## config.mk

```make
export PLATFORM = asap7
export DESIGN_NAME = move_fsm_multi
export DESIGN_NICKNAME = d
export VERILOG_FILES = /design/src/rtl/move_pkg.sv /design/src/rtl/move_edge_det.sv /design/src/rtl/move_fsm_multi.sv
export SDC_FILE = /design/constraint.sdc
export NUM_CORES = 1
export LEC_CHECK = 0
export ABC_AREA = 1
export BUFFER_PORTS_ARGS = -buffer_cell BUFx2_ASAP7_75t_R
export CAP_MARGIN = 20
export CORE_MARGIN = 1.5
export CORE_UTILIZATION = 36
export CORNER = BC
export CTS_BUF_LIST = BUFx2_ASAP7_75t_R
export CTS_CLUSTER_DIAMETER = 40
export DETAILED_ROUTE_END_ITERATION = 6
export GPL_TIMING_DRIVEN = 0
export SYNTH_ARGS = -nofsm -noshare
export SYNTH_HDL_FRONTEND = slang
export SYNTH_SLANG_ARGS = --single-unit
```

## constraint.sdc

```tcl
# times in ps, capacitances in fF
create_clock -name clk -period 250 [get_ports clk]
set_input_delay 37.5 -clock clk [delete_from_list [all_inputs] [get_ports clk]]
set_output_delay 37.5 -clock clk [all_outputs]
set_load 1 [all_outputs]
```

## src/rtl/move_pkg.sv

```systemverilog
// ----------------------------------------------------------------------------
// move_pkg
// Shared definitions for the flash-to-memory mover (move_fsm_multi).
//  - One-hot state encodings (9 bits). ERR shares bit 8 with DONE and adds
//    bit 7, giving 9'h180.
//  - Default per-row word counts (length minus one) for SRAM and RAM rows.
//  - Helper identifying the states watched by the optional watchdog
//    (MOVE_TMO_EN).
// ----------------------------------------------------------------------------
package move_pkg;

    localparam int ST_W = 9;

    localparam logic [ST_W-1:0] ST_IDLE     = 9'h001;
    localparam logic [ST_W-1:0] ST_ROW_STA  = 9'h002;
    localparam logic [ST_W-1:0] ST_RD_REQ   = 9'h004;
    localparam logic [ST_W-1:0] ST_RD_WAIT  = 9'h008;
    localparam logic [ST_W-1:0] ST_RD_FLASH = 9'h010;
    localparam logic [ST_W-1:0] ST_WR_REQ   = 9'h020;
    localparam logic [ST_W-1:0] ST_WR_SRAM  = 9'h040;
    localparam logic [ST_W-1:0] ST_WR_RAM   = 9'h080;
    localparam logic [ST_W-1:0] ST_DONE     = 9'h100;
    localparam logic [ST_W-1:0] ST_ERR      = 9'h180;

    // Default row lengths, expressed as word count minus one.
    localparam int DEF_SRAM_LEN = 2069;
    localparam int DEF_RAM_LEN  = 1557;

    // States in which the mover waits on an external party (flash or SRAM).
    function automatic logic is_wait_state(input logic [ST_W-1:0] s);
        return (s == ST_RD_WAIT) || (s == ST_WR_SRAM);
    endfunction

endpackage

```

## src/rtl/move_edge_det.sv

```systemverilog
// ----------------------------------------------------------------------------
// move_edge_det
// Registers flash_done through two flops and emits a one-cycle pulse on its
// falling edge (first flop low, second flop high).
// Ports:
//  clk          in  system clock
//  rst          in  synchronous active-high reset
//  flash_done_i in  raw flash row-ready level
//  fall_o       out one-cycle falling-edge pulse
// ----------------------------------------------------------------------------
module move_edge_det (
    input  logic clk,
    input  logic rst,
    input  logic flash_done_i,
    output logic fall_o
);

    logic d1_q;
    logic d2_q;

    always_ff @(posedge clk) begin
        if (rst) begin
            d1_q <= 1'b0;
            d2_q <= 1'b0;
        end else begin
            d1_q <= flash_done_i;
            d2_q <= d1_q;
        end
    end

    assign fall_o = ~d1_q & d2_q;

endmodule

```

## src/rtl/move_fsm_multi.sv

```systemverilog
// ----------------------------------------------------------------------------
// move_fsm_multi
// Moves cfg_nrows consecutive flash rows starting at cfg_row0. Every row but
// the last is streamed into the SRAM write FIFO (SRAM address row<<ROW_SHIFT);
// the last row is streamed into on-chip RAM. done is raised at the end and
// held until enable drops. enable low aborts to IDLE from any state.
//
// Optional feature macro: MOVE_TMO_EN
//  defined   : watchdog counts cycles spent in RD_WAIT / WR_SRAM (cleared on
//              state entry); reaching TMO_CYC enters ERR (err=1, sticky until
//              enable low).
//  undefined : no watchdog, no ERR state, err tied to 0.
//
// Ports:
//  clk, rst                 clock, synchronous active-high reset
//  enable                   run level; low aborts to IDLE
//  flash_done               flash row-ready, falling edge = row available
//  empty                    SRAM FIFO empty
//  cfg_row0/cfg_nrows       first row / number of rows (>=1)
//  cfg_sram_len/cfg_ram_len words per SRAM/RAM row minus one
//  o_state                  one-hot state
//  busy, done, err          status
//  row                      current row
//  rd_req, rst_rfifo        flash request / read-FIFO flush (RSTF_CYC clk)
//  rd_en                    flash data read enable
//  wr_req                   one-cycle SRAM write request
//  fifo_wr, ram_wr          rd_en delayed one clock, SRAM / RAM rows
//  ram_addr                 RAM word address, valid with ram_wr
//  sram_waddr               SRAM word address of the current row
// ----------------------------------------------------------------------------
module move_fsm_multi
    import move_pkg::*;
#(
    parameter int ROW_W     = 14,
    parameter int ROW_SHIFT = 11,
    parameter int ADDR_W    = 24,
    parameter int CNT_W     = 12,
    parameter int RAM_AW    = 12,
    parameter int RSTF_CYC  = 2,
    parameter int TMO_CYC   = 65535
) (
    input  logic              clk,
    input  logic              rst,
    input  logic              enable,
    input  logic              flash_done,
    input  logic              empty,
    input  logic [ROW_W-1:0]  cfg_row0,
    input  logic [ROW_W-1:0]  cfg_nrows,
    input  logic [CNT_W-1:0]  cfg_sram_len,
    input  logic [CNT_W-1:0]  cfg_ram_len,
    output logic [8:0]        o_state,
    output logic              busy,
    output logic              done,
    output logic [ROW_W-1:0]  row,
    output logic              rd_req,
    output logic              rd_en,
    output logic              rst_rfifo,
    output logic              wr_req,
    output logic              fifo_wr,
    output logic              ram_wr,
    output logic [RAM_AW-1:0] ram_addr,
    output logic [ADDR_W-1:0] sram_waddr,
    output logic              err
);

    localparam logic [CNT_W-1:0] RSTF_LAST = CNT_W'(RSTF_CYC - 1);

    logic [ST_W-1:0]   state_q, state_d;
    logic [ROW_W-1:0]  row_q, row_d;
    logic [CNT_W-1:0]  cnt_q, cnt_d;

    // Configuration snapshot taken on the IDLE -> ROW_STA transition.
    logic [ROW_W-1:0]  row0_q;
    logic [ROW_W-1:0]  last_row_q;
    logic [CNT_W-1:0]  sram_len_q;
    logic [CNT_W-1:0]  ram_len_q;

    logic              fifo_wr_q, fifo_wr_d;
    logic              ram_wr_q, ram_wr_d;
    logic [RAM_AW-1:0] ram_addr_q, ram_addr_d;

    logic              flash_fall;
    logic              cfg_load;

    move_edge_det u_edge (
        .clk          (clk),
        .rst          (rst),
        .flash_done_i (flash_done),
        .fall_o       (flash_fall)
    );

    assign cfg_load = enable && (state_q == ST_IDLE);

`ifdef MOVE_TMO_EN
    localparam int TMO_W = (TMO_CYC > 1) ? $clog2(TMO_CYC) : 1;
    localparam logic [TMO_W-1:0] TMO_LAST = TMO_W'(TMO_CYC - 1);
    logic [TMO_W-1:0] tmo_q, tmo_d;

    always_ff @(posedge clk) begin
        if (rst) begin
            tmo_q <= '0;
        end else begin
            tmo_q <= tmo_d;
        end
    end
`else
    logic unused_tmo;
    assign unused_tmo = (TMO_CYC != 0);
`endif

    // ------------------------------------------------------------------
    // State register (plus datapath registers that follow the FSM)
    // ------------------------------------------------------------------
    always_ff @(posedge clk) begin
        if (rst) begin
            state_q    <= ST_IDLE;
            row_q      <= '0;
            cnt_q      <= '0;
            row0_q     <= '0;
            last_row_q <= '0;
            sram_len_q <= '0;
            ram_len_q  <= '0;
            fifo_wr_q  <= 1'b0;
            ram_wr_q   <= 1'b0;
            ram_addr_q <= '0;
        end else begin
            state_q    <= state_d;
            row_q      <= row_d;
            cnt_q      <= cnt_d;
            fifo_wr_q  <= fifo_wr_d;
            ram_wr_q   <= ram_wr_d;
            ram_addr_q <= ram_addr_d;
            if (cfg_load) begin
                row0_q     <= cfg_row0;
                // Row arithmetic wraps modulo 2^ROW_W, so the last row does too.
                last_row_q <= cfg_row0 + cfg_nrows - 1'b1;
                sram_len_q <= cfg_sram_len;
                ram_len_q  <= cfg_ram_len;
            end
        end
    end

    // ------------------------------------------------------------------
    // Next-state logic
    // ------------------------------------------------------------------
    always_comb begin
        state_d = state_q;
        row_d   = row_q;
        cnt_d   = cnt_q;

        if (!enable) begin
            // Abort has priority over any edge/empty seen in the same cycle.
            state_d = ST_IDLE;
            row_d   = '0;
            cnt_d   = '0;
        end else begin
            case (state_q)
                ST_IDLE: begin
                    state_d = ST_ROW_STA;
                    row_d   = '0;
                    cnt_d   = '0;
                end
                ST_ROW_STA: begin
                    row_d   = row0_q;
                    cnt_d   = '0;
                    state_d = ST_RD_REQ;
                end
                ST_RD_REQ: begin
                    if (cnt_q == RSTF_LAST) begin
                        cnt_d   = '0;
                        state_d = ST_RD_WAIT;
                    end else begin
                        cnt_d = cnt_q + 1'b1;
                    end
                end
                ST_RD_WAIT: begin
                    if (flash_fall) begin
                        cnt_d   = '0;
                        state_d = (row_q == last_row_q) ? ST_WR_RAM : ST_RD_FLASH;
                    end
                end
                ST_RD_FLASH: begin
                    if (cnt_q == sram_len_q) begin
                        cnt_d   = '0;
                        state_d = ST_WR_REQ;
                    end else begin
                        cnt_d = cnt_q + 1'b1;
                    end
                end
                ST_WR_REQ: begin
                    state_d = ST_WR_SRAM;
                end
                ST_WR_SRAM: begin
                    if (empty) begin
                        row_d   = row_q + 1'b1;
                        state_d = ST_RD_REQ;
                    end
                end
                ST_WR_RAM: begin
                    if (cnt_q == ram_len_q) begin
                        cnt_d   = '0;
                        state_d = ST_DONE;
                    end else begin
                        cnt_d = cnt_q + 1'b1;
                    end
                end
                ST_DONE: begin
                    state_d = ST_DONE;
                end
`ifdef MOVE_TMO_EN
                ST_ERR: begin
                    state_d = ST_ERR;
                end
`endif
                default: begin
                    // Any corrupted one-hot value recovers to IDLE.
                    state_d = ST_IDLE;
                    row_d   = '0;
                    cnt_d   = '0;
                end
            endcase

`ifdef MOVE_TMO_EN
            if (is_wait_state(state_q) && (state_d == state_q) && (tmo_q == TMO_LAST)) begin
                state_d = ST_ERR;
                cnt_d   = '0;
            end
`endif
        end
    end

`ifdef MOVE_TMO_EN
    // Watchdog counts only while staying in a wait state; any transition clears it.
    always_comb begin
        tmo_d = '0;
        if (is_wait_state(state_q) && (state_d == state_q)) begin
            tmo_d = tmo_q + 1'b1;
        end
    end
`endif

    // ------------------------------------------------------------------
    // Output logic
    // ------------------------------------------------------------------
    always_comb begin
        busy      = 1'b0;
        done      = 1'b0;
        err       = 1'b0;
        rd_req    = 1'b0;
        rst_rfifo = 1'b0;
        rd_en     = 1'b0;
        wr_req    = 1'b0;
        case (state_q)
            ST_RD_REQ: begin
                busy      = 1'b1;
                rd_req    = 1'b1;
                rst_rfifo = 1'b1;
            end
            ST_RD_WAIT:  busy = 1'b1;
            ST_RD_FLASH: begin
                busy  = 1'b1;
                rd_en = 1'b1;
            end
            ST_WR_REQ: begin
                busy   = 1'b1;
                wr_req = 1'b1;
            end
            ST_WR_SRAM:  busy = 1'b1;
            ST_WR_RAM: begin
                busy  = 1'b1;
                rd_en = 1'b1;
            end
            ST_DONE:     done = 1'b1;
`ifdef MOVE_TMO_EN
            ST_ERR:      err = 1'b1;
`endif
            default: begin
                busy = 1'b0;
            end
        endcase
    end

    // Write strobes follow the flash read enable by one clock; the RAM address
    // is the word counter captured alongside ram_wr, so it reads 0 elsewhere.
    always_comb begin
        fifo_wr_d  = (state_q == ST_RD_FLASH);
        ram_wr_d   = (state_q == ST_WR_RAM);
        ram_addr_d = (state_q == ST_WR_RAM) ? RAM_AW'(cnt_q) : '0;
    end

    assign o_state    = state_q;
    assign row        = row_q;
    assign fifo_wr    = fifo_wr_q;
    assign ram_wr     = ram_wr_q;
    assign ram_addr   = ram_addr_q;
    // Shifting inside ADDR_W drops row bits above ADDR_W-ROW_SHIFT.
    assign sram_waddr = ADDR_W'(row_q) << ROW_SHIFT;

endmodule

```

# Yosys cells after proc, flatten, opt, wreduce, memory -nomap -nowiden
# Index checks and enable logic that the tools add are counted.
# totals
elab_cells	69
output_inout_bits	68
input_bits	57
ff_bits	103
# classes
add_sub_neg	4
bitwise_logic	6
muxes	19
n_eq_ne	18
reduce_logical	10
# op_table
cell	count
9-bit case mux with 9 select lines	1
12-bit case mux with 5 select lines	1
12-bit two-way mux	4
9-bit two-way mux	5
14-bit case mux with 3 select lines	1
12-bit == test	2
14-bit by 1-bit adder with 14-bit output, second input constant	1
14-bit adder	1
14-bit == test	1
14-bit two-way mux	1
14-bit by 1-bit subtractor with 14-bit output, second input constant	1
12-bit by 1-bit adder with 12-bit output, second input constant	1
12-bit by 1-bit == test with 1-bit output, second input constant	1
6-bit OR reduction	2
9-bit by 1-bit == test with 1-bit output, second input constant	1
9-bit by 2-bit == test with 1-bit output, second input constant	1
9-bit by 3-bit == test with 1-bit output, second input constant	1
9-bit by 4-bit == test with 1-bit output, second input constant	1
9-bit by 5-bit == test with 1-bit output, second input constant	1
9-bit by 6-bit == test with 1-bit output, second input constant	1
9-bit by 7-bit == test with 1-bit output, second input constant	1
9-bit by 8-bit == test with 1-bit output, second input constant	1
9-bit == test, second input constant	1
8-bit two-way mux	1
other kinds (10)	24

# Longest topological paths before layout
# Gate-level depths: netlist of the first run.
# logic_depth
depth_word	4
ltp_mapped	12
mapped_depth_nobuf	11

# Cells and area by module
# Synthesis of the first run repeated with hierarchy kept, for this count alone.
# unflattened
cells_unflattened	826
hier_area_um2	101.564
# by_module_without_submodules
mod	cells_per_inst	instances	area_each_um2
move_fsm_multi	819	1	100.544
move_edge_det	7	1	1.021

# Worst setup path before layout of the first run
# OpenSTA, ideal clock, no wires.
# synth_path
kind	flip-flop to flip-flop
startpoint	reg state_q[4] (netlist: o_state[4])
endpoint	reg row_q[7] (netlist: row[7])
period_less_slack_ps	235.5
required_ps	235.0
setup_time_ps	15.0
path_buffers	1
path_slack_ps	14.5
path_stages_with_launch	12
t_arrival_ps	220.5
path_cell_list	DFFHQNx1 -> NAND2x2 -> NOR2x2 -> NAND2x1 -> AOI21x1 -> INVx1 -> AND3x4 -> NAND2x2 -> INVx3 -> BUFx6f -> OA21x2 -> OA21x2
# synth_between
elab_chain_len	4
word_cells_on_any_way	13
cone_classes	eq/ne (9); mux (1); bitwise (1); reduce/logical (2)
# synth_rtl
item	line_no	source
start: declaration	move_fsm_multi.sv:68	logic [ST_W-1:0] state_q, state_d;
start signal: assignment	move_fsm_multi.sv:127	state_q <= state_d;
branches (longest 4 deep; another with 14-bit case mux with 3 select lines)	-	
end signal: assignment	move_fsm_multi.sv:128	row_q <= row_d;
end: declaration	move_fsm_multi.sv:69	logic [ROW_W-1:0] row_q, row_d;
# Several ways; the timed one is not identified.
# A chain may end at the register's enable or synchronous reset.

# Worst setup path in the final report of the first run
# layout_path
startpoint	reg state_q[6] (netlist: o_state[6])
endpoint	out busy
# layout_between
elab_chain_len	3
word_cells_on_any_way	8
cone_classes	eq/ne (6); mux (1); reduce/logical (1)
# layout_rtl
item	line_no	source
9-bit by 5-bit == test with 1-bit output (tied with other cells)	move_fsm_multi.sv:253	case (state_q)
6-bit OR reduction (no line) *	-	
1-bit two-way mux *	move_fsm_multi.sv:253	
end: declaration	move_fsm_multi.sv:52	output logic busy,
# Every way passes the cells marked *; elsewhere a longest branch is shown, timed or not.

==> flow_metrics.tcl, run 1 <==
set metrics [dict create \
    crit_type "reg -> out" \
    syn_to_final_growth_pct 21.6 \
    fp-row-count 60 \
    hold_path.class "in -> reg" \
    via_per_inst 6.36 \
    crit_fanout 4 \
    finalPower_mw 1.39 \
    start_kind "flip-flop" \
    ir_drop_v 0.00411 \
    wirelength_mm 2.15 \
    share_comb_of_total_power 0.278 \
    diodes 0 \
    tritoncts "done" \
    crit_required_ps 213 \
    dieArea_um2 377 \
    status "finished, violations left" \
    first_pass_iters 4 \
    cts_max_level 3 \
    grt_usage 0.0673 \
    setup_viol 2 \
    first_iter_violations 96 \
    grt_pass1_wl_mm 3.30 \
    wl_per_cell_um 1.95 \
    grt_overflow 0 \
    layout_setup_ws_ps -7.23 \
    maxSlewViolCount 0 \
    fin_crit_ps 257 \
    total_leakage_power_nw 82.6 \
    max-clock-path-buffers 2 \
    fin_area_um2 118 \
    max_cap_violations 0 \
    wl_m3_mm 1.02 \
    skew_ps 6.19 \
    hpwl_mm 1.71 \
    die_w_um 19.4 \
    grt_start_max_net_pins 19 \
    netlist_area_um2 96.9 \
    cts.sinks 103 \
    seq_area_frac_synth 0.310 \
    rsz0062_at_grt "true" \
    grt_pass1_vias 6359 \
    yosys_warnings 1 \
    cts-buffers-inserted 9 \
    synth_top_area_share 0.310 \
    power_frac_seq 0.498 \
    max_slew_margin 0.765 \
    synth.distinct_cells 43 \
    clk_pin_slew_ps 39 \
    placed_cell_area_um2 109 \
    worst_pin_slew_ps 75.3 \
    synth-async-reset-ratio 0 \
    synth-seq-cells 103 \
    end_kind "primary output" \
    netSwitchingPower_mw 0.443 \
    detail-route-antenna-nets 0 \
    core_um2 265 \
    start_util 0.366 \
    cellInternalPower_mw 0.944 \
    root_buffer "BUFx2" \
    violations "negative setup slack" \
    drc_errors 0 \
    num_vias 7039 \
    final-hold-violation-count 0 \
    wl_m4_um 169 \
    port_buffers 111 \
    fmax_mhz 3890 \
    synth.avg_cell_area_um2 0.125 \
    swShare 0.319 \
    place_congestion 0.558 \
    pwr_density_cell_nw_per_um2 11800 \
    yosys.area.top_type "DFFHQNx1" \
    clk_latency_ps 55 \
    netlist_instances 776 \
    fin_nets 1040 \
    die_h_um 19.4 \
    yosys_most_used_dff "DFFHQNx1" \
    min_period_over_period 1.03 \
    yosys-top-cells-area "DFFHQNx1, NAND2x1, XOR2x2" \
    arrival_ps 220 \
    pwr-share-clk 0.224 \
    io_pins 125 \
    drive_gt1_frac 0.473 \
    routedLengthm2_um 882 \
]
[worst max-delay path, stage by stage, from the launching register on]
cell	delay, ps
DFFHQNx2	55
NAND2x2	18
BUFx6f	16
NOR2x2	10
NAND3x2	15
NAND2x1	9
OR4x1	28
BUFx3	14
[sequential cells by signal, indices dropped and copies added, names as in the netlist]
signal	cells
ram_addr	12
last_row_q	14
u_edge.d2_q	1
sram_len_q	12
ram_len_q	12
fifo_wr	1
cnt_q	12
u_edge.d1_q	1
ram_wr	1
row0_q	14
o_state	9
row	14
[final timing paths]
| check | from | end | slack, ps | cells past startpoint |
|---|---|---|---|---|
| worst min-delay path | cfg_row0[9] | row0_q[9]$_SDFFE_PP0P_ | 4 | 2 |
| worst max-delay path | o_state[6]$_SDFFE_PP0P_ | busy | -7 | 7 |
| worst min register to register | u_edge.d1_q$_SDFF_PP0_ | u_edge.d2_q$_SDFF_PP0_ | 42 | 1 |
| worst max register to register | o_state[8]$_SDFFE_PP0P_ | cnt_q[10]$_SDFFE_PP0P_ | 1 | 12 |
[synthesized netlist by cell type, drive strengths merged, types with 6 or more instances]
cell / number
AND4: 9
AND2: 16
OR5: 6
INV: 99
XOR2: 45
AND3: 24
NAND2: 98
DFFHQN: 103
AND5: 6
AOI21: 33
AO21: 39
OA211: 36
NOR2: 81
OA21: 28
OAI21: 21
NOR3: 9
XNOR2: 32
OR2: 8
BUF: 56
NAND3: 10
[layer usage]
metal  part of all wire  global-route usage
M7                    0                   0
M6                    0                   0
M5                0.039              0.0201
M4                0.078              0.0216
M3                 0.47               0.131
M2                 0.41               0.155
[final cells by class]
| cell class | count | area [um2] |
|---|---|---|
| buffer | 52 | 4.29 |
| clock inverter | 7 | 0.889 |
| tap | 120 | 3.50 |
| sequential | 103 | 30.1 |
| timing repair buffer | 188 | 14.9 |
| clock buffer | 9 | 0.656 |
| fill | 1416 | 147 |
| multi-input combinational | 517 | 58.4 |
| tie | 12 | 0.525 |
| inverter | 99 | 4.58 |
[placed cells by master, fill, tap and decap left out, types with 32 or more instances in the layout]
cell type	n
AO21x1	38
AOI21x1	33
BUFx2	185
BUFx3	52
DFFHQNx1	98
INVx1	88
NAND2x1	87
NOR2x1	74
OA211x2	36
XNOR2x2	32
XOR2x2	45
[cells by family after synthesis]
group / synth area share
other: 0.000451
AOI/OAI and AO/OA: 0.186
and+or+nand+nor: 0.280
adders and majority gates: 0.00211
xor gates and xnor gates: 0.127
DFF: 0.310
buffers and inverters: 0.0940
[power by group through the flow]
stage / Sequential (mW) / Clock (mW) / Combinational [mW]
6_report: 0.691 / 0.310 / 0.386
5_1_grt: 0.694 / 0.332 / 0.405
3_3_place_gp: 0.714 / 0 / 0.371
4_1_cts: 0.691 / 0.315 / 0.383
2_1_floorplan: 0.709 / 0 / 0.319
3_5_place_dp: 0.713 / 0 / 0.372
[stage by stage]
step | setup TNS [ps] | std cells | hold slack (ps) | util | setup WS, ps
floorplan | 0 | 787 | 36.0 | - | 14.5
detailed placement | -252 | 1018 | 40.7 | 0.411 | -10.1
CTS | -64.5 | 1079 | 0.514 | 0.432 | -14.2
global route | -61.1 | 1107 | 0.337 | 0.444 | -17.8
finish | -12.0 | 1107 | 4.33 | 0.444 | -7.23
global placement | -277 | 1018 | 41.8 | 0.411 | -10.6
[timing repair]
action / 4_1_cts / 5_1_grt
setup endpoints to repair: 41 / 28
pin swaps: 8 / 16
setup buffers: 25 / 24
hold endpoints to repair: 21 / 6
gates cloned: 0 / 1
gates resized for setup: 14 / 27
hold buffers: 21 / 6
Note: power is estimated with default switching activity, not from simulation.
==> run 2: changes to the inputs <==
--- a/config.mk
+++ b/config.mk
@@ -17,4 +17,7 @@
 export GPL_TIMING_DRIVEN = 0
 export SYNTH_ARGS = -nofsm -noshare
 export SYNTH_HDL_FRONTEND = slang
+export SYNTH_HIERARCHICAL = 1
+export SYNTH_MINIMUM_KEEP_SIZE = 0
 export SYNTH_SLANG_ARGS = --single-unit
+export TNS_END_PERCENT = 30
==> run 2 against run 1 <==
  * Register-to-register slack improved by 18 ps
  * Utilization fell by 1.4 points
  * The run still ends with negative setup slack unresolved
  * Sequential share of layout area fell by 0.25 points
  * Flip-flop and latch count did not move
  * Clock skew rose by 1.2 ps
==> flow_metrics.tcl, run 2 <==
set metrics [dict create \
    status "finished, violations left" \
    violations "negative setup slack" \
    fin_crit_ps 260 \
    yosys-top-cells-area "DFFHQNx1, NAND2x1, AOI21x1" \
    yosys-top-cells-count "NAND2x1, DFFHQNx1, INVx1" \
    synth.avg_cell_area_um2 0.123 \
    seq_area_frac_synth 0.296 \
    tritoncts "done" \
    cts_max_level 3 \
    final_cell_mix "BUFx2, NAND2x1, DFFHQNx1, INVx1, NOR2x1" \
    grt_start_max_net_pins 18 \
    netlist_area_um2 102 \
    io_pins 125 \
    finalPower_mw 1.41 \
    detail-route-antenna-nets 0 \
    crit_required_ps 213 \
    clk_pin_slew_ps 40 \
    hold_path.class "in -> reg" \
    crit_family "simple AND/OR/NAND/NOR gates" \
    placed_cell_area_um2 114 \
    final-hold-violation-count 0 \
    worst-path-buf-inv 1 \
    first_iter_violations 107 \
    fin_nets 1064 \
    die_h_um 19.8 \
    min_from "cfg_nrows[0]" \
    synth-seq-cells 103 \
    start_util 0.368 \
    layout_setup_ws_ps -10.3 \
    crit_top_cell "AND2x4" \
    grt_pass1_wl_mm 3.32 \
    place_congestion 0.548 \
    crit_slowest_cell "DFFHQNx2" \
    fp-row-count 61 \
    skew_ps 7.43 \
    fin_area_um2 119 \
    max_cap_violations 0 \
    wirelength_mm 2.13 \
    synth-async-reset-ratio 0 \
    die_w_um 19.8 \
    fillers 1487 \
    num_vias 6963 \
    r2r_end "row[8]$_SDFFE_PP0P_" \
    total_leakage_power_nw 79.6 \
    yosys.area.top_type "DFFHQNx1" \
    hpwl_mm 1.76 \
    core_um2 276 \
    port_buffers 112 \
    max_slew_margin 0.819 \
    synth_top_area_share 0.296 \
    final_common_cell "BUFx2" \
    worstPathCellList "AND2x4 -> NAND2x2 -> NOR2x2 -> AND2x4 -> OR5x1 -> BUFx3" \
    grt_overflow 0 \
    rsz0062_at_grt "true" \
    r2r_setup_slack_ps 19 \
    drive_gt1_frac 0.448 \
    first_pass_iters 4 \
    cts-buffers-inserted 9 \
    cts.sinks 103 \
    reg2reg_depth 11 \
    fmax_mhz 3840 \
    yosys_warnings 33 \
    max-clock-path-buffers 2 \
    end_kind "primary output" \
    syn_to_final_growth_pct 16.9 \
    diodes 0 \
    min_period_over_period 1.04 \
    drc_errors 0 \
    hold_end "last_row_q[0]$_SDFFE_PP0P_" \
    rr_startpoint "o_state[3]$_SDFFE_PP0P_" \
    cp_slowest_stage_delay_ps 50 \
    clk_latency_ps 55 \
    crit_cells 6 \
    worst_pin_slew_ps 57.8 \
    synth.distinct_cells 43 \
    root_buffer "BUFx2" \
    via_per_inst 6.15 \
    crit_type "reg -> out" \
    yosys_most_used_dff "DFFHQNx1" \
    netlist_instances 826 \
    dieArea_um2 392 \
    wl_per_cell_um 1.88 \
    utilization 0.431 \
    dp.cells 1071 \
    arrival_ps 223 \
    grt_usage 0.0664 \
    setup_viol 1 \
    pwr_density_cell_nw_per_um2 11800 \
    final_cells 1133 \
    worstHoldPathCells 3 \
    start_kind "flip-flop" \
    maxSlewViolCount 0 \
    synth_most_common_cell "NAND2x1" \
    crit_fanout 6 \
    grt_pass1_vias 6572 \
    ir_drop_v 0.00317 \
]
## run 2: changes by cell type in the layout (fill, tap and decap cells not counted), sizes merged, moves of 5 or more
cell,delta
NAND2,+23
AND3,-5
AND2,+23
NOR2,-11
AND5,-5
AOI21,+24
OR2,+5
INV,+11
OAI21,+14
AO21,-8
BUF,-28
NOR3,-5
## run 2: worst reg2reg max path, stage delays in order, from the launching register on
cell and delay [ps]:
DFFHQNx2 50, AND2x4 19, NAND2x2 10, NOR2x2 19, BUFx3 20, AOI22x1 18
NAND2x2 10, NOR2x2 15, INVx4 13, BUFx12f 18, AO21x1 18, AOI21x1 9
## run 2: cell families (layout without fill, tap and decap cells)
logic type / after synthesis / count (layout) / synth area share
DFF: 103 / 103 / 0.296
other: 1 / 12 / 0.000431
buffers and inverters: 163 / 337 / 0.0956
xor gates and xnor gates: 76 / 76 / 0.120
adders and majority gates: 1 / 1 / 0.00201
and+or+nand+nor: 291 / 291 / 0.278
AOI/OAI and AO/OA: 191 / 191 / 0.208
## run 2: worst max-delay path by stage
stage	from	slack, ps	to
2_1_floorplan	o_state[3]$_SDFFE_PP0P_	38	busy
3_3_place_gp	o_state[3]$_SDFFE_PP0P_	5	busy
3_5_place_dp	o_state[3]$_SDFFE_PP0P_	5	busy
4_1_cts	o_state[3]$_SDFFE_PP0P_	-14	busy
5_1_grt	o_state[3]$_SDFFE_PP0P_	-20	busy
6_report	o_state[3]$_SDFFE_PP0P_	-10	busy
## run 2: power by group
part,total (mW),internal [mW],switching [mW]
logic,0.411,0.207,0.204
registers,0.694,0.665,0.0288
clock network,0.302,0.0728,0.229
total,1.41,0.944,0.463
## run 2: routing by layer
| layer | wire [um] | GRT usage |
|---|---|---|
| M7 | 0 | 0 |
| M6 | 0 | 0 |
| M5 | 109 | 0.0229 |
| M4 | 118 | 0.0158 |
| M3 | 1010 | 0.132 |
| M2 | 898 | 0.153 |
## run 2: final cells by class
type                            count  area [um2]  area share
Clock inverter                      6       0.554     0.00467
Buffer                             53        4.58      0.0386
Tie cell                           12       0.525     0.00442
Timing Repair Buffer              158        11.7      0.0989
Clock buffer                       10       0.729     0.00614
Inverter                          110        5.16      0.0435
Tap cell                          122        3.56      0.0300
Multi-Input combinational cell    559        61.8       0.521
Sequential cell                   103        30.0       0.253
## run 2: stage by stage
stage	setup TNS (ps)	hold slack (ps)	worst slack, ps
2_1_floorplan	0	32.7	37.8
3_3_place_gp	0	38.7	4.73
3_5_place_dp	0	39.0	4.93
4_1_cts	-14.4	0.0943	-14.4
5_1_grt	-20.2	0.211	-20.2
6_report	-10.3	3.95	-10.3
## run 2: what timing repair did
| item | in CTS | in global routing |
|---|---|---|
| gates resized for setup | 5 | 0 |
| setup buffers | 12 | 2 |
| endpoints found under the setup margin | 1 | 2 |
| hold buffers | 25 | 7 |
| pin swaps | 9 | 4 |
| hold endpoints to repair | 23 | 7 |
==> run 3: changes to the inputs <==
--- a/config.mk
+++ b/config.mk
@@ -6,7 +6,6 @@
 export NUM_CORES = 1
 export LEC_CHECK = 0
 export ABC_AREA = 1
-export BUFFER_PORTS_ARGS = -buffer_cell BUFx2_ASAP7_75t_R
 export CAP_MARGIN = 20
 export CORE_MARGIN = 1.5
 export CORE_UTILIZATION = 36
@@ -14,7 +13,8 @@
 export CTS_BUF_LIST = BUFx2_ASAP7_75t_R
 export CTS_CLUSTER_DIAMETER = 40
 export DETAILED_ROUTE_END_ITERATION = 6
-export GPL_TIMING_DRIVEN = 0
+export DONT_BUFFER_PORTS = 1
+export SLEW_MARGIN = 0
 export SYNTH_ARGS = -nofsm -noshare
 export SYNTH_HDL_FRONTEND = slang
 export SYNTH_HIERARCHICAL = 1
==> run 3 against run 2 <==
  * The run still ends with negative setup slack unresolved
  * Critical path depth did not move
  * Die area is the same
  * Wire length decreased by 3.0%
==> flow_metrics.tcl, run 3 (same netlist as run 2, synthesis figures left out) <==
set metrics [dict create \
    arrival_ps 216 \
    max-clock-path-buffers 2 \
    worst_pin_slew_ps 86.5 \
    max_cap_violations 0 \
    tritoncts "done" \
    grt_pass1_wl_mm 3.20 \
    setup_viol 1 \
    cts_max_level 3 \
    final_cell_mix "NAND2x1, DFFHQNx1, INVx1, BUFx2, NOR2x1" \
    fin_worst_hold_slack_ps 5.64 \
    fin_crit_ps 253 \
    total_leakage_power_nw 72.6 \
    timing.setup.tns_ps -3.48 \
    final_cells 1036 \
    fp-row-count 61 \
    cts-buffers-inserted 9 \
    grt_pass1_vias 6267 \
    crit_required_ps 213 \
    first_iter_violations 113 \
    rsz0062_at_grt "true" \
    ir_drop_v 0.00307 \
    via_per_inst 6.49 \
    core_um2 276 \
    first_pass_iters 4 \
    num_vias 6727 \
    pwr_density_cell_nw_per_um2 12500 \
    crit_type "reg -> out" \
    drive_gt1_frac 0.389 \
    min_period_over_period 1.01 \
    drc_errors 0 \
    fin_area_um2 112 \
    diodes 0 \
    port_buffers 0 \
    root_buffer "BUFx2" \
    violations "negative setup slack" \
    skew_ps 6.23 \
    dp.cells 919 \
    end_kind "primary output" \
    grt_busiest_layer "M2" \
    start_kind "flip-flop" \
    maxSlewViolCount 0 \
    globalRoutem3Util 0.122 \
    wirelength_mm 2.07 \
    syn_to_final_growth_pct 9.86 \
    status "finished, violations left" \
    placed_cell_area_um2 102 \
    die_h_um 19.8 \
    start_util 0.368 \
    wl_per_cell_um 2.00 \
    cts.sinks 103 \
    grt_use_m2 0.144 \
    grt_start_max_net_pins 39 \
    hpwl_mm 1.64 \
    crit_fanout 6 \
    place_congestion 0.550 \
    detail-route-antenna-nets 0 \
    m4_usage 0.0223 \
    fin_nets 967 \
    io_pins 125 \
    fmax_mhz 3950 \
    hold_path.class "in -> reg" \
    grt_overflow 0 \
    grt_usage 0.0643 \
    clk_latency_ps 54 \
    layout_setup_ws_ps -3.48 \
    final-hold-violation-count 0 \
    dieArea_um2 392 \
    die_w_um 19.8 \
    clk_pin_slew_ps 40 \
    max_slew_margin 0.730 \
    final_common_cell "NAND2x1" \
]
## run 3: repair_timing
item,CTS,global route
setup endpoints to repair,1,10
setup buffers,10,7
pin swaps,6,6
hold buffers,62,22
endpoints found under the hold margin,56,22
gates resized for setup,2,0
## run 3: through the flow
stage / util / power, mW / setup WS (ps)
floorplan: - / 1.05 / 37.8
global placement: 0.371 / 1.07 / 25.0
detailed placement: 0.371 / 1.07 / 22.9
CTS: 0.397 / 1.39 / -6.50
global route: 0.405 / 1.43 / -13.6
finish: 0.405 / 1.39 / -3.48
## run 3: power by group
part | switching (mW) | total (mW) | internal [mW]
sequential | 0.0289 | 0.694 | 0.665
combinational | 0.194 | 0.397 | 0.203
clock | 0.231 | 0.300 | 0.0688
total | 0.454 | 1.39 | 0.937
## run 3: final timing paths
kind                                                   end  cells after the start                       start  slack (ps)
worst max-delay path                                  busy                      6     o_state[2]$_SDFFE_PP0P_          -3
worst max register to register       cnt_q[1]$_SDFFE_PP0P_                     10     o_state[2]$_SDFFE_PP0P_           7
worst min register to register  last_row_q[2]$_SDFFE_PP0P_                      1  last_row_q[2]$_SDFFE_PP0P_          40
worst min-delay path            last_row_q[1]$_SDFFE_PP0P_                      4                cfg_nrows[0]           6
## run 3: final cells by class
cell class / instances / area [um2]
Clock buffer: 9 / 0.656
Timing Repair Buffer: 114 / 8.92
Fill cell: 1396 / 164
Clock inverter: 7 / 0.802
Tie cell: 12 / 0.525
Multi-Input combinational cell: 559 / 62.0
Sequential cell: 103 / 30.0
Inverter: 110 / 5.13
Tap cell: 122 / 3.56
## run 3: worst max-delay path: stages, from the launching register on
cell      delay [ps]
DFFHQNx1          49
AND2x4            20
NAND2x2           10
NOR2x2            18
NAND2x2           18
NAND2x2            8
OR5x1             36
## run 3: per-layer routing
metal	routed length [um]	share of wire	vias up
M1	-	-	2767
M2	843	0.41	3599
M3	959	0.46	258
M4	155	0.075	103
M5	109	0.053	0
M6	0	0	0
M7	0	0	-
